**config.mk**
```make
export PLATFORM = ihp-sg13g2
export DESIGN_NAME = first_part_frame_ctrl_flat
export DESIGN_NICKNAME = d
export VERILOG_FILES = /design/src/rtl/first_part_frame_ctrl_if.sv /design/src/rtl/first_part_frame_ctrl.sv /design/src/flat_wrapper.sv
export SDC_FILE = /design/constraint.sdc
export NUM_CORES = 1
export LEC_CHECK = 0
export ABC_CLOCK_PERIOD_IN_PS = 1700
export BUFFER_PORTS_ARGS = -buffer_cell sg13g2_buf_1
export CAP_MARGIN = 0
export CORE_MARGIN = 24
export CORE_UTILIZATION = 30
export DETAILED_ROUTE_END_ITERATION = 8
export GPL_TIMING_DRIVEN = 0
export PLACE_DENSITY_LB_ADDON = 0.2
export RECOVER_POWER = 25
export SETUP_SLACK_MARGIN = 0.02
export SLEW_MARGIN = 20
export SYNTH_ARGS = -nofsm -noshare
export SYNTH_HDL_FRONTEND = slang
export SYNTH_SLANG_ARGS = --single-unit
```
**constraint.sdc**
```tcl
create_clock -name clk -period 1.7 [get_ports clk]
set_clock_uncertainty 0.15 [all_clocks]
set_input_delay 0.425 -clock clk [delete_from_list [all_inputs] [get_ports clk]]
set_output_delay 0.425 -clock clk [all_outputs]
set_load 0.01 [all_outputs]
```
**src/rtl/first_part_frame_ctrl_if.sv**
```systemverilog
// Bus bundle for first_part_frame_ctrl: pixel RAM read port plus the
// feed/return strobes of the first_part layer pipeline.
// master = frame controller, slave = RAM / pipeline side.
`timescale 1ns/1ps
interface first_part_frame_ctrl_if #(
  parameter int DATA_WIDHT = 32,
  parameter int IN_COUNT   = 2304
);
  localparam int ADDR_W = $clog2(IN_COUNT);

  logic                  mem_rd_en;
  logic [ADDR_W-1:0]     mem_addr;
  logic [DATA_WIDHT-1:0] mem_rd_data;
  logic [DATA_WIDHT-1:0] pipe_data_in;
  logic                  pipe_valid_in;
  logic                  pipe_valid_out;

  modport master (
    output mem_rd_en,
    output mem_addr,
    input  mem_rd_data,
    output pipe_data_in,
    output pipe_valid_in,
    input  pipe_valid_out
  );

  modport slave (
    input  mem_rd_en,
    input  mem_addr,
    output mem_rd_data,
    input  pipe_data_in,
    input  pipe_valid_in,
    output pipe_valid_out
  );
endinterface

```
**src/rtl/first_part_frame_ctrl.sv**
```systemverilog
// first_part_frame_ctrl: frame sequencer for the two-stage conv front end.
// On start it reads one 48x48 frame from a synchronous pixel RAM, streams it
// into the layer pipeline, counts the returned output beats and reports frame
// completion. Abort cancels the frame and flushes the pipeline for a fixed time.
// Optional build macro: FRAME_CTRL_TIMEOUT_EN adds a DRAIN watchdog that
// flags err and aborts when no output beat arrives for TIMEOUT_CYCLES cycles.
`timescale 1ns/1ps
module first_part_frame_ctrl #(
  parameter int DATA_WIDHT     = 32,
  parameter int IN_COUNT       = 2304,
  parameter int OUT_COUNT      = 1936,
  parameter int FLUSH_CYCLES   = 256,
  parameter int TIMEOUT_CYCLES = 8192
) (
  input  logic                    clk,
  input  logic                    rst,
  input  logic                    i_start,
  input  logic                    i_abort,
  first_part_frame_ctrl_if.master bus,
  output logic                    o_busy,
  output logic                    o_frame_done,
  output logic                    o_out_last,
  output logic                    o_err
);

  localparam int ADDR_W  = $clog2(IN_COUNT);
  localparam int OCNT_W  = $clog2(OUT_COUNT + 1);
  localparam int FLUSH_W = (FLUSH_CYCLES > 1) ? $clog2(FLUSH_CYCLES) : 1;

  localparam logic [ADDR_W-1:0]  ADDR_LAST  = ADDR_W'(IN_COUNT - 1);
  localparam logic [OCNT_W-1:0]  OCNT_FULL  = OCNT_W'(OUT_COUNT);
  localparam logic [OCNT_W-1:0]  OCNT_LAST  = OCNT_W'(OUT_COUNT - 1);
  localparam logic [FLUSH_W-1:0] FLUSH_LAST = FLUSH_W'(FLUSH_CYCLES - 1);

  typedef enum logic [2:0] {
    ST_IDLE  = 3'd0,
    ST_FEED  = 3'd1,
    ST_DRAIN = 3'd2,
    ST_DONE  = 3'd3,
    ST_ABORT = 3'd4
  } state_t;

  state_t                r_state;
  state_t                w_state_nxt;
  logic [ADDR_W-1:0]     r_mem_addr;
  logic                  r_mem_rd_en;
  logic                  r_rd_en_d;
  logic                  r_pipe_valid_in;
  logic [DATA_WIDHT-1:0] r_pipe_data;
  logic [OCNT_W-1:0]     r_out_cnt;
  logic [FLUSH_W-1:0]    r_flush_cnt;
  logic                  r_busy;
  logic                  r_frame_done;
  logic                  r_err;

  logic w_counting;
  logic w_beat;
  logic w_full;
  logic w_final;
  logic w_cnt_inc;
  logic w_err_set;
  logic w_timeout;
  logic w_start_ok;

  // A beat is only counted in FEED/DRAIN; an abort in the same cycle wins.
  assign w_counting = ((r_state == ST_FEED) || (r_state == ST_DRAIN)) && !i_abort;
  assign w_beat     = w_counting && bus.pipe_valid_out;
  assign w_full     = (r_out_cnt == OCNT_FULL);
  assign w_final    = w_beat && (r_out_cnt == OCNT_LAST);
  assign w_cnt_inc  = w_beat && !w_full;
  assign w_start_ok = (r_state == ST_IDLE) && i_start;

`ifdef FRAME_CTRL_TIMEOUT_EN
  localparam int TO_W = (TIMEOUT_CYCLES > 1) ? $clog2(TIMEOUT_CYCLES) : 1;
  localparam logic [TO_W-1:0] TO_LAST = TO_W'(TIMEOUT_CYCLES - 1);

  logic [TO_W-1:0] r_to_cnt;

  // DRAIN idle-cycle counter: cleared outside DRAIN and on every output beat.
  always_ff @(posedge clk) begin
    if (rst) begin
      r_to_cnt <= {TO_W{1'b0}};
    end else if ((r_state != ST_DRAIN) || bus.pipe_valid_out) begin
      r_to_cnt <= {TO_W{1'b0}};
    end else begin
      r_to_cnt <= r_to_cnt + TO_W'(1);
    end
  end

  assign w_timeout = (r_state == ST_DRAIN) && !bus.pipe_valid_out && !i_abort &&
                     (r_to_cnt == TO_LAST);
`else
  // Watchdog compiled out: DRAIN never times out.
  assign w_timeout = 1'b0 && (TIMEOUT_CYCLES > 0);
`endif

  // State register.
  always_ff @(posedge clk) begin
    if (rst) begin
      r_state <= ST_IDLE;
    end else begin
      r_state <= w_state_nxt;
    end
  end

  // Next-state decode.
  always_comb begin
    w_state_nxt = r_state;
    case (r_state)
      ST_IDLE: begin
        if (i_start) begin
          w_state_nxt = ST_FEED;
        end else begin
          w_state_nxt = ST_IDLE;
        end
      end
      ST_FEED: begin
        if (i_abort) begin
          w_state_nxt = ST_ABORT;
        end else if (r_mem_addr == ADDR_LAST) begin
          // Pipeline already delivered the whole frame: skip DRAIN.
          if (w_full || w_final) begin
            w_state_nxt = ST_DONE;
          end else begin
            w_state_nxt = ST_DRAIN;
          end
        end else begin
          w_state_nxt = ST_FEED;
        end
      end
      ST_DRAIN: begin
        if (i_abort || w_timeout) begin
          w_state_nxt = ST_ABORT;
        end else if (w_final) begin
          w_state_nxt = ST_DONE;
        end else begin
          w_state_nxt = ST_DRAIN;
        end
      end
      ST_DONE: begin
        w_state_nxt = ST_IDLE;
      end
      ST_ABORT: begin
        if (r_flush_cnt == FLUSH_LAST) begin
          w_state_nxt = ST_IDLE;
        end else begin
          w_state_nxt = ST_ABORT;
        end
      end
      default: begin
        w_state_nxt = ST_IDLE;
      end
    endcase
  end

  // Error sources: stray beat outside a frame, overflow, early final beat, timeout.
  always_comb begin
    w_err_set = 1'b0;
    if (bus.pipe_valid_out && ((r_state == ST_IDLE) || (r_state == ST_DONE))) begin
      w_err_set = 1'b1;
    end else if (w_beat && w_full) begin
      w_err_set = 1'b1;
    end else if (w_final && (r_state == ST_FEED)) begin
      w_err_set = 1'b1;
    end else if (w_timeout) begin
      w_err_set = 1'b1;
    end else begin
      w_err_set = 1'b0;
    end
  end

  // Control registers: read strobe, address, beat/flush counters, status flags.
  always_ff @(posedge clk) begin
    if (rst) begin
      r_mem_rd_en  <= 1'b0;
      r_mem_addr   <= {ADDR_W{1'b0}};
      r_out_cnt    <= {OCNT_W{1'b0}};
      r_flush_cnt  <= {FLUSH_W{1'b0}};
      r_busy       <= 1'b0;
      r_frame_done <= 1'b0;
      r_err        <= 1'b0;
    end else begin
      r_mem_rd_en  <= (w_state_nxt == ST_FEED);
      r_busy       <= (w_state_nxt == ST_FEED) || (w_state_nxt == ST_DRAIN) ||
                      (w_state_nxt == ST_ABORT);
      r_frame_done <= (w_state_nxt == ST_DONE);
      r_err        <= r_err || w_err_set;

      if (w_start_ok) begin
        r_mem_addr <= {ADDR_W{1'b0}};
      end else if ((r_state == ST_FEED) && (w_state_nxt == ST_FEED)) begin
        r_mem_addr <= r_mem_addr + ADDR_W'(1);
      end else begin
        r_mem_addr <= r_mem_addr;
      end

      if (w_start_ok) begin
        r_out_cnt <= {OCNT_W{1'b0}};
      end else if (w_cnt_inc) begin
        r_out_cnt <= r_out_cnt + OCNT_W'(1);
      end else begin
        r_out_cnt <= r_out_cnt;
      end

      if (r_state != ST_ABORT) begin
        r_flush_cnt <= {FLUSH_W{1'b0}};
      end else begin
        r_flush_cnt <= r_flush_cnt + FLUSH_W'(1);
      end
    end
  end

  // Pixel path: RAM data is registered once more, valid follows the read strobe by two cycles.
  always_ff @(posedge clk) begin
    if (rst) begin
      r_rd_en_d       <= 1'b0;
      r_pipe_valid_in <= 1'b0;
      r_pipe_data     <= {DATA_WIDHT{1'b0}};
    end else begin
      r_rd_en_d       <= r_mem_rd_en;
      r_pipe_valid_in <= r_rd_en_d;
      r_pipe_data     <= bus.mem_rd_data;
    end
  end

  assign bus.mem_rd_en     = r_mem_rd_en;
  assign bus.mem_addr      = r_mem_addr;
  assign bus.pipe_data_in  = r_pipe_data;
  assign bus.pipe_valid_in = r_pipe_valid_in;
  assign o_busy            = r_busy;
  assign o_frame_done      = r_frame_done;
  assign o_err             = r_err;
  // out_last must coincide with the final beat itself, so it is decoded from the count.
  assign o_out_last        = w_final;

endmodule

```
**src/flat_wrapper.sv**
```systemverilog
// flat-port wrapper written by rule: the top's interface ports become plain ports
module first_part_frame_ctrl_flat 
#(
  parameter int DATA_WIDHT     = 32,
  parameter int IN_COUNT       = 2304,
  parameter int OUT_COUNT      = 1936,
  parameter int FLUSH_CYCLES   = 256,
  parameter int TIMEOUT_CYCLES = 8192
)
  (clk, rst, i_start, i_abort, o_busy, o_frame_done, o_out_last, o_err, bus_mem_rd_en, bus_mem_addr, bus_mem_rd_data, bus_pipe_data_in, bus_pipe_valid_in, bus_pipe_valid_out);
  first_part_frame_ctrl_if #(.DATA_WIDHT(DATA_WIDHT), .IN_COUNT(IN_COUNT)) bus_i ();
  input  logic clk;
  input  logic rst;
  input  logic i_start;
  input  logic i_abort;
  output logic o_busy;
  output logic o_frame_done;
  output logic o_out_last;
  output logic o_err;
  output wire logic [$bits(bus_i.mem_rd_en)-1:0] bus_mem_rd_en;
  output wire logic [$bits(bus_i.mem_addr)-1:0] bus_mem_addr;
  input wire logic [$bits(bus_i.mem_rd_data)-1:0] bus_mem_rd_data;
  output wire logic [$bits(bus_i.pipe_data_in)-1:0] bus_pipe_data_in;
  output wire logic [$bits(bus_i.pipe_valid_in)-1:0] bus_pipe_valid_in;
  input wire logic [$bits(bus_i.pipe_valid_out)-1:0] bus_pipe_valid_out;
  assign bus_mem_rd_en = bus_i.mem_rd_en;
  assign bus_mem_addr = bus_i.mem_addr;
  assign bus_i.mem_rd_data = bus_mem_rd_data;
  assign bus_pipe_data_in = bus_i.pipe_data_in;
  assign bus_pipe_valid_in = bus_i.pipe_valid_in;
  assign bus_i.pipe_valid_out = bus_pipe_valid_out;
  first_part_frame_ctrl #(.DATA_WIDHT(DATA_WIDHT), .IN_COUNT(IN_COUNT), .OUT_COUNT(OUT_COUNT), .FLUSH_CYCLES(FLUSH_CYCLES), .TIMEOUT_CYCLES(TIMEOUT_CYCLES)) u_core (.clk(clk), .rst(rst), .i_start(i_start), .i_abort(i_abort), .bus(bus_i), .o_busy(o_busy), .o_frame_done(o_frame_done), .o_out_last(o_out_last), .o_err(o_err));
endmodule
```
==> flow_summary_export.csv, run 1 <==
group,metric,value,unit
run_status,status,"finished with violations",
run_status,failed_checks,"fanout limit",
placement,dpl-instance-area,6680,sq um
worst_setup_path,regToRegSetupSlack,120,ps
clock_tree,numCtsBuffers,17,
global_route,grt_pass1_vias,2327,
final_layout,num-fill-cells,1140,
min_path,whs_path_depth,2,
placement,gp_congestion,0.544,
synth,syn_area,5500,sq um
die,initial_utilization,30.7,%
worst_setup_path,cp_max_fo,6,
timing,clock.fmax,605,MHz
global_route,grt_util_metal2,11.7,%
synth,ys_seq_elements,72,
timing,hold_viol,0,
clock_tree,htree_levels,4,
clock_tree,cts_buffer_depth,2,
global_route,antenna_found_initial,0,
timing,rsz0062_at_grt,"yes",
synth,yosysSeqAreaShare,64.1,%
clock_tree,cts_root_buf,"buf_4",
route,drc_errors,0,
worst_setup_path,rr_startpoint,"u_core.r_out_cnt[0]",
final_layout,area.sequential,3540,sq um
route,first_iter_violations,72,
route,wl,10.7,mm
clock_tree,tritoncts,"built",
final_layout,final_nets,515,
global_route,grt_overflow,0,
worst_setup_path,crit_arrival,1080,ps
die,ios,87,
final_layout,fin_util,41.0,%
route,wire_per_inst,22.1,um
synth,ys_warn_count,1,
timing,tightest_slew,232,ps
route,ant_nets,0,
route,viasPerCell,4.57,
final_layout,area_delta_synth_final,33.4,%
timing,finalSetupViolations,0,
final_layout,multi_input_area,1870,sq um
final_layout,diodes,0,
min_path,min_path_type,"primary input to flop",
worst_setup_path,endpoint_kind,"output port",
die,die_area,33600,sq um
synth,synth.distinct_cells,29,
clock_tree,clock-sinks,72,
worst_setup_path,slowest_stage,"dfrbpq_2",
die,design.core.area,17900,sq um
worst_setup_path,max_stage_delay,210,ps
global_route,use_metal4,0,%
placement,post-dp-hpwl,8.30,mm
synth,avgSynthCellArea,20.2,sq um
synth,yosysTopAreaCell,"dfrbpq_1",
global_route,grt_first_pass_wirelength,16.2,mm
worst_setup_path,rr_endpoint,"u_core.bus.mem_addr[7]",
timing,drv_slew,0,
timing,finalCriticalPeriod,1650,ps
pwr,ir_drop,5950,uV
final_layout,fin_area,7340,sq um
clock_tree,clk_pin_slew,30,ps
worst_setup_path,crit_chain,"xnor2_1, nor3_2, nand3_1, inv_1, buf_2",
final_layout,final_common_cell,"buf_1",
die,die_x,183,um
timing,timing.final.crit_share,97.3,%
final_layout,mostFrequentLayoutCells,"buf_1 (117), tiehi (72), dfrbpq_1 (64), nor2_1 (37), nor2b_1 (36)",
synth,synthesis.instances,273,
min_path,whs_endpoint,"u_core.bus.pipe_data_in[13]",
timing,max_slew_margin,90.7,%
die,tap_cells,0,
global_route,busiest_layer,"Metal2",
synth,synth_top_area_share,64.1,%
route,vias,2210,
pwr,powerDensity,506,nW/um^2
pwr,power_leakage,686,nW
global_route,grt_max_degree,17,
final_layout,drive_gt1_share,8.06,%
worst_setup_path,critPathLaunchType,"flop",
die,die_h,183,um
global_route,grtUsagemetal3,6.56,%
placement,io_buffers,85,
clock_tree,clk_latency,330,ps
timing,fanout_violations,1,
worst_setup_path,crit_required,1120,ps
worst_setup_path,criticalPathCategory,"flop to output port",
route,drtPass1Iterations,4,
die,rows,35,
flow_run,maxCapViolCount,0,
global_route,grt_usage,4.43,%
worst_setup_path,r2r_cells,8,
synth,synth.top_cells.by_area,"dfrbpq_1 (64%), nor2b_1 (5.9%), nor2_1 (5.0%)",
min_path,hp-start,"bus_mem_rd_data[13]",
## synth_stat cells, drive strengths merged
master  instances
a21o            5
a21oi           9
a221oi          1
a22oi           1
and2            8
and3            2
and4            5
buf            10
dfrbpq         72
inv             6
mux2            4
nand2          14
nand2b          2
nand3          15
nand3b          3
nand4           5
nor2           38
nor2b          36
nor3            4
nor4            1
o21ai           1
or2             2
or4             2
tiehi           1
xnor2          15
xor2           11
## cells by family after synthesis
kind of cell           Yosys count  synth area share [%]
other                            1                 0.132
flip-flops                      72                  64.1
AND/OR/NAND/NOR                137                  22.2
XOR/XNOR                        26                  6.86
buffers and inverters           16                  2.08
multiplexers                     4                  1.32
AO/OA/AOI/OAI                   17                  3.26
## per-layer routing
layer,share of wire [%],routed length [um]
Metal2,59,6260
Metal3,41,4400
Metal4,0.13,14
Metal5,0,0
## registers in the layout, indices dropped and copies added, names as in the netlist
signal	flops
u_core.r_state	3
u_core.bus.pipe_data_in	32
u_core.r_out_cnt	11
u_core.o_frame_done	1
u_core.r_flush_cnt	8
u_core.bus.mem_addr	12
u_core.bus.mem_rd_en	1
u_core.r_rd_en_d	1
u_core.o_err	1
u_core.bus.pipe_valid_in	1
u_core.o_busy	1
## power breakdown
part	total, mW	internal [mW]	switching (mW)
combinational	0.169	0.0732	0.0960
clock	1.19	0.722	0.468
sequential	2.36	2.35	0.0111
total	3.72	3.14	0.575
## per-stage QoR
stage	hold slack, ps	setup TNS [ps]	total power [mW]	setup WS [ps]	instances
5_1_grt	50.7	-42.2	3.86	-42.2	484
3_5_place_dp	104	-4220	2.54	-506	435
6_report	86.5	0	3.72	45.9	484
2_1_floorplan	96.4	-106	2.47	-68.2	344
4_1_cts	65.4	0	3.75	22.5	473
3_3_place_gp	98.3	-3690	2.53	-487	429
## critical path: cells and delay by family (launching register included)
family | cells | cell delay [ps]
simple gates | 2 | 250
flops | 1 | 210
xor+xnor | 1 | 150
buf+inv | 2 | 130
## worst max-delay path by stage
stage,startpoint,endpoint,cells past startpoint
floorplan,i_abort,u_core.bus.mem_addr[7],6
global placement,i_abort,u_core.bus.mem_addr[7],7
detailed placement,i_abort,u_core.bus.mem_addr[7],7
CTS,u_core.r_out_cnt[7],o_out_last,5
global route,u_core.r_out_cnt[0],o_out_last,5
finish,u_core.r_state[1],o_out_last,5
## area by class of cell
| class | count | share of cell area [%] |
|---|---|---|
| buffer | 10 | 1.21 |
| clock buffer | 17 | 5.34 |
| clock inverter | 8 | 0.593 |
| inverter | 6 | 0.445 |
| multi-input combinational | 184 | 25.5 |
| sequential | 72 | 48.2 |
| tie | 72 | 7.12 |
| timing repair buffer | 115 | 11.6 |
## timing repair
item	in CTS	in global routing
resized for setup	8	9
pin swaps	7	13
setup buffers	13	14
endpoints found under the hold margin	0	0
hold buffers	0	0
endpoints found under the setup margin	7	21
Note: power is estimated with default switching activity, not from simulation.
==> run 2, diff against run 1 <==
--- a/config.mk
+++ b/config.mk
@@ -9,7 +9,7 @@
 export BUFFER_PORTS_ARGS = -buffer_cell sg13g2_buf_1
 export CAP_MARGIN = 0
 export CORE_MARGIN = 24
-export CORE_UTILIZATION = 30
+export CORE_UTILIZATION = 47
 export DETAILED_ROUTE_END_ITERATION = 8
 export GPL_TIMING_DRIVEN = 0
 export PLACE_DENSITY_LB_ADDON = 0.2
==> run 2 against run 1 <==
Net effect:
- the flow still finishes with violations (fanout limit)
- cell area decreased by 0.47%
- global-route usage increased by 1.4 points
- critical path depth unchanged
- via count increased by 3.1%
- sequential share of layout area increased by 0.20 points
- register-to-register slack got worse by 50 ps
- final cell count decreased by 0.21%
- combinational power decreased by 2%
- core utilization increased by 25 points
==> flow_summary_export.csv, run 2 (synthesis results as in run 1) <==
group,metric,value,unit
placement,gp_congestion,0.562,
final_layout,largest_reg_flops,32,
die,initial_utilization,49.9,%
placement,post-dp-hpwl,7.94,mm
worst_setup_path,rr_endpoint,"u_core.r_out_cnt[10]",
final_layout,final_common_cell,"buf_1",
global_route,grt_usage,5.81,%
timing,whs,87.4,ps
die,die_area,24400,sq um
worst_setup_path,cp_max_fo,3,
die,rows,27,
route,ant_nets,0,
pwr,ir_drop,5060,uV
global_route,grt_max_degree,17,
die,ios,87,
worst_setup_path,max_stage_delay,210,ps
worst_setup_path,crit_chain,"nand3_1, nor3_2, nand3_1, inv_1, buf_2",
placement,io_buffers,85,
clock_tree,cts_buffer_depth,2,
global_route,grt_first_pass_wirelength,15.4,mm
pwr,powerDensity,504,nW/um^2
global_route,antenna_found_initial,0,
global_route,grt_pass1_vias,2360,
worst_setup_path,rr_startpoint,"u_core.r_state[1]",
die,design.core.area,11000,sq um
run_status,failed_checks,"fanout limit",
die,die_h,156,um
min_path,whs_endpoint,"u_core.bus.pipe_data_in[20]",
timing,clock.fmax,607,MHz
die,die_x,156,um
timing,finalSetupViolations,0,
worst_setup_path,criticalPathCategory,"flop to output port",
min_path,min_path_type,"primary input to flop",
flow_run,maxCapViolCount,0,
route,vias,2278,
worst_setup_path,crit_top_cell,"nand3_1",
clock_tree,numCtsBuffers,17,
timing,hold_viol,0,
timing,max_slew_margin,85.9,%
route,viasPerCell,4.72,
final_layout,diodes,0,
timing,finalCriticalPeriod,1650,ps
worst_setup_path,endpoint_kind,"output port",
min_path,hp-start,"bus_mem_rd_data[20]",
route,wl,10.2,mm
worst_setup_path,crit_arrival,1070,ps
pwr,power_leakage,267,nW
route,drtPass1Iterations,4,
worst_setup_path,regToRegSetupSlack,70,ps
final_layout,fin_util,66.3,%
die,tap_cells,0,
worst_setup_path,startpoint,"u_core.r_out_cnt[1]",
final_layout,mostFrequentLayoutCells,"buf_1 (115), tiehi (72), dfrbpq_1 (65), nor2_1 (38), nor2b_1 (36)",
final_layout,final_nets,514,
route,drc_errors,0,
clock_tree,htree_levels,4,
clock_tree,tritoncts,"built",
clock_tree,clk_latency,330,ps
timing,drv_slew,0,
timing,tightest_slew,354,ps
route,wire_per_inst,21.2,um
timing,timing.final.crit_share,97.0,%
placement,dpl-instance-area,6680,sq um
run_status,status,"finished with violations",
timing,fanout_violations,1,
worst_setup_path,crit_buf_inv,2,
clock_tree,cts_root_buf,"buf_4",
final_layout,fin_area,7310,sq um
final_layout,drive_gt1_share,7.25,%
global_route,grt_overflow,0,
route,first_iter_violations,105,
final_layout,area_delta_synth_final,32.8,%
clock_tree,clock-sinks,72,
min_path,whs_path_depth,2,
worst_setup_path,slowest_stage,"dfrbpq_1",
clock_tree,clk_pin_slew,30,ps
timing,rsz0062_at_grt,"yes",
worst_setup_path,critPathTopFamily,"simple AND/OR/NAND/NOR gates",
worst_setup_path,critPathLaunchType,"flop",
worst_setup_path,r2r_cells,6,
worst_setup_path,crit_required,1120,ps
pwr,total_power,3.69,mW
-- run 2: how the worst max path moves through the flow --
stage	endpoint	slack [ps]	cells past startpoint
after floorplan	u_core.bus.mem_addr[7]	-70	6
after global placement	u_core.bus.mem_addr[7]	-410	7
after CTS	o_out_last	30	5
final	o_out_last	50	5
after detailed placement	u_core.bus.mem_addr[7]	-490	7
after global routing	o_out_last	-50	5
-- run 2: area by class of cell --
class                   instances  area [sq um]
repair buffers                114           838
multi-input cells             184          1850
clock inverters                 8          43.5
fillers                       543          3720
tie cells                      72           523
plain buffers                  10          83.5
flip-flops and latches         72          3540
inverters                       6          32.7
clock buffers                  17           392
-- run 2: layer usage --
layer   global-route usage, %  wire length, um  up-vias
Metal1                      -                -     1295
Metal2                   15.4             6010      948
Metal3                   8.57             4050       32
Metal4                      0              159        3
Metal5                      0               19        -
-- run 2: stage by stage --
| stage | worst slack (ps) | std cells | setup TNS, ps |
|---|---|---|---|
| floorplan | -68.2 | 344 | -106 |
| global placement | -415 | 429 | -3030 |
| detailed placement | -488 | 435 | -3870 |
| CTS | 26.9 | 465 | 0 |
| global route | -46.3 | 483 | -109 |
| finish | 51.2 | 483 | 0 |
-- run 2: repair_timing --
| item | CTS | global route |
|---|---|---|
| resized for setup | 2 | 11 |
| pin swaps | 5 | 8 |
| hold buffers | 0 | 0 |
| setup buffers | 5 | 18 |
| setup endpoints to repair | 7 | 14 |
-- run 2: where the power goes --
part           switching [mW]  total (mW)  internal, mW
combinational          0.0954       0.165        0.0695
sequential             0.0108        2.36          2.35
clock                   0.442        1.16         0.722
total                   0.548        3.69          3.14
==> run 3, diff against run 2 <==
--- a/config.mk
+++ b/config.mk
@@ -8,7 +8,8 @@
 export ABC_CLOCK_PERIOD_IN_PS = 1700
 export BUFFER_PORTS_ARGS = -buffer_cell sg13g2_buf_1
 export CAP_MARGIN = 0
-export CORE_MARGIN = 24
+export CORE_ASPECT_RATIO = 0.9
+export CORE_MARGIN = 20
 export CORE_UTILIZATION = 47
 export DETAILED_ROUTE_END_ITERATION = 8
 export GPL_TIMING_DRIVEN = 0
==> run 3 against run 2 <==
Net effect:
- the run still ends with fanout limit unresolved
- combinational power barely moved
- sequential share of layout area about the same
- worst setup slack lost 44 ps
- critical path depth unchanged
- global-route usage is 0.54 points higher
==> flow_summary_export.csv, run 3 (synthesis results as in run 1) <==
group,metric,value,unit
pwr,total_power,3.70,mW
die,die_h,143,um
final_layout,largest_reg_flops,32,
pwr,powerDensity,506,nW/um^2
clock_tree,htree_levels,4,
pwr,p_int,3.14,mW
pwr,switching_share,15.2,%
global_route,grt_overflow,0,
clock_tree,cts_buffer_depth,2,
pwr,clockPowerShare,31.8,%
timing,timing.final.crit_share,99.6,%
timing,setup-tns-final,0,ps
clock_tree,numCtsBuffers,17,
placement,post-dp-hpwl,7.67,mm
timing,max_slew_margin,91.1,%
timing,whs,82.7,ps
global_route,grt_first_pass_wirelength,15.1,mm
route,wl,10.1,mm
timing,fanout_violations,1,
global_route,grt_pass1_vias,2378,
die,tap_cells,0,
placement,io_buffers,85,
pwr,combPwrFrac,4.4,%
min_path,min_path_type,"primary input to flop",
global_route,grt_usage,6.34,%
pwr,ir_drop,10300,uV
clock_tree,clk_pin_slew,30,ps
pwr,power_leakage,272,nW
clock_tree,tritoncts,"built",
pwr,seq_power_share,63.7,%
placement,dpl-instance-area,6680,sq um
worst_setup_path,critPathLaunchType,"flop",
placement,preCtsSetupSlack,-482,ps
global_route,antenna_found_initial,0,
final_layout,drive_gt1_share,8.11,%
route,vias,2259,
final_layout,fin_util,65.4,%
pwr,p_switching,0.561,mW
die,ios,87,
timing,tightest_slew,223,ps
flow_run,maxCapViolCount,0,
clock_tree,hold_buffers,0,
route,wire_per_inst,20.9,um
final_layout,area.sequential,3540,sq um
timing,setup_ws,7.05,ps
final_layout,final_common_cell,"buf_1",
final_layout,diodes,0,
run_status,failed_checks,"fanout limit",
timing,clock.fmax,591,MHz
final_layout,fin_area,7310,sq um
worst_setup_path,crit_arrival,1120,ps
final_layout,final_nets,512,
global_route,grt_max_degree,17,
final_layout,area_delta_synth_final,32.9,%
route,first_iter_violations,88,
die,initial_utilization,49.2,%
final_layout,multi_input_area,1870,sq um
timing,rsz0062_at_grt,"yes",
route,ant_nets,0,
route,drc_errors,0,
worst_setup_path,cp_max_fo,7,
die,rows,26,
timing,drv_slew,0,
worst_setup_path,criticalPathCategory,"flop to output port",
placement,dp.cells,435,
route,viasPerCell,4.70,
final_layout,mostFrequentLayoutCells,"buf_1 (114), tiehi (72), dfrbpq_1 (64), nor2_1 (36), nor2b_1 (36)",
placement,gp_congestion,0.560,
worst_setup_path,crit_required,1120,ps
die,design.core.area,11200,sq um
die,die_x,154,um
run_status,status,"finished with violations",
clock_tree,clk_latency,330,ps
route,drtPass1Iterations,4,
clock_tree,cts_root_buf,"buf_4",
worst_setup_path,endpoint_kind,"output port",
timing,finalSetupViolations,0,
timing,finalCriticalPeriod,1690,ps
final_layout,num-fill-cells,589,
timing,hold_viol,0,
die,die_area,22000,sq um
clock_tree,clock-sinks,72,
final_layout,stdcell_count,481,
## run 3: cell count changes in the layout (fill, tap and decap cells not counted)
| cell | before | now |
|---|---|---|
| buf_1 | 115 | 114 |
| dfrbpq_2 | 7 | 8 |
| buf_2 | 8 | 7 |
| nor2_2 | 0 | 2 |
| and4_1 | 5 | 4 |
| nor4_1 | 1 | 0 |
| and4_2 | 0 | 1 |
| nor4_2 | 0 | 1 |
| nor2_1 | 38 | 36 |
| dfrbpq_1 | 65 | 64 |
## run 3: worst paths after layout
kind	startpoint	to	slack, ps	cells after the start
setup / recovery	u_core.r_state[2]	o_out_last	7	5
hold reg to reg	u_core.r_rd_en_d	u_core.bus.pipe_valid_in	100	1
hold / removal	bus_mem_rd_data[28]	u_core.bus.pipe_data_in[28]	80	2
setup reg to reg	u_core.r_state[2]	u_core.bus.mem_addr[7]	90	9
## run 3: metal layers
metal   routed length [um]  GRT usage, %  vias up
Metal4                 139             0        0
Metal1                   -             -     1293
Metal2                5260          15.4      936
Metal5                   0             0        -
Metal3                4670          10.6       30
## run 3: final cells by class
class,instances,area share (%)
repair buffers,112,11.2
clock inverters,8,0.596
flip-flops and latches,72,48.4
inverters,6,0.447
clock buffers,17,5.36
plain buffers,10,1.14
tie cells,72,7.15
multi-input cells,184,25.6
## run 3: critical path, stage by stage (launching register included)
cell	delay [ps]
dfrbpq_2	210
or2_1	150
nor3_2	130
nand3_1	150
inv_1	60
buf_2	90
## run 3: power by group through the flow
stage | clock network [mW] | registers [mW] | logic [mW]
final | 1.18 | 2.36 | 0.164
after detailed placement | 0 | 2.38 | 0.156
after CTS | 1.20 | 2.36 | 0.158
after global routing | 1.27 | 2.36 | 0.185
after floorplan | 0 | 2.39 | 0.0806
after global placement | 0 | 2.38 | 0.151
## run 3: timing repair
action | CTS | global route
gates resized for setup | 3 | 13
setup buffers | 7 | 14
gates cloned | 0 | 0
endpoints found under the setup margin | 10 | 15
endpoints found under the hold margin | 0 | 0
pin swaps | 5 | 10
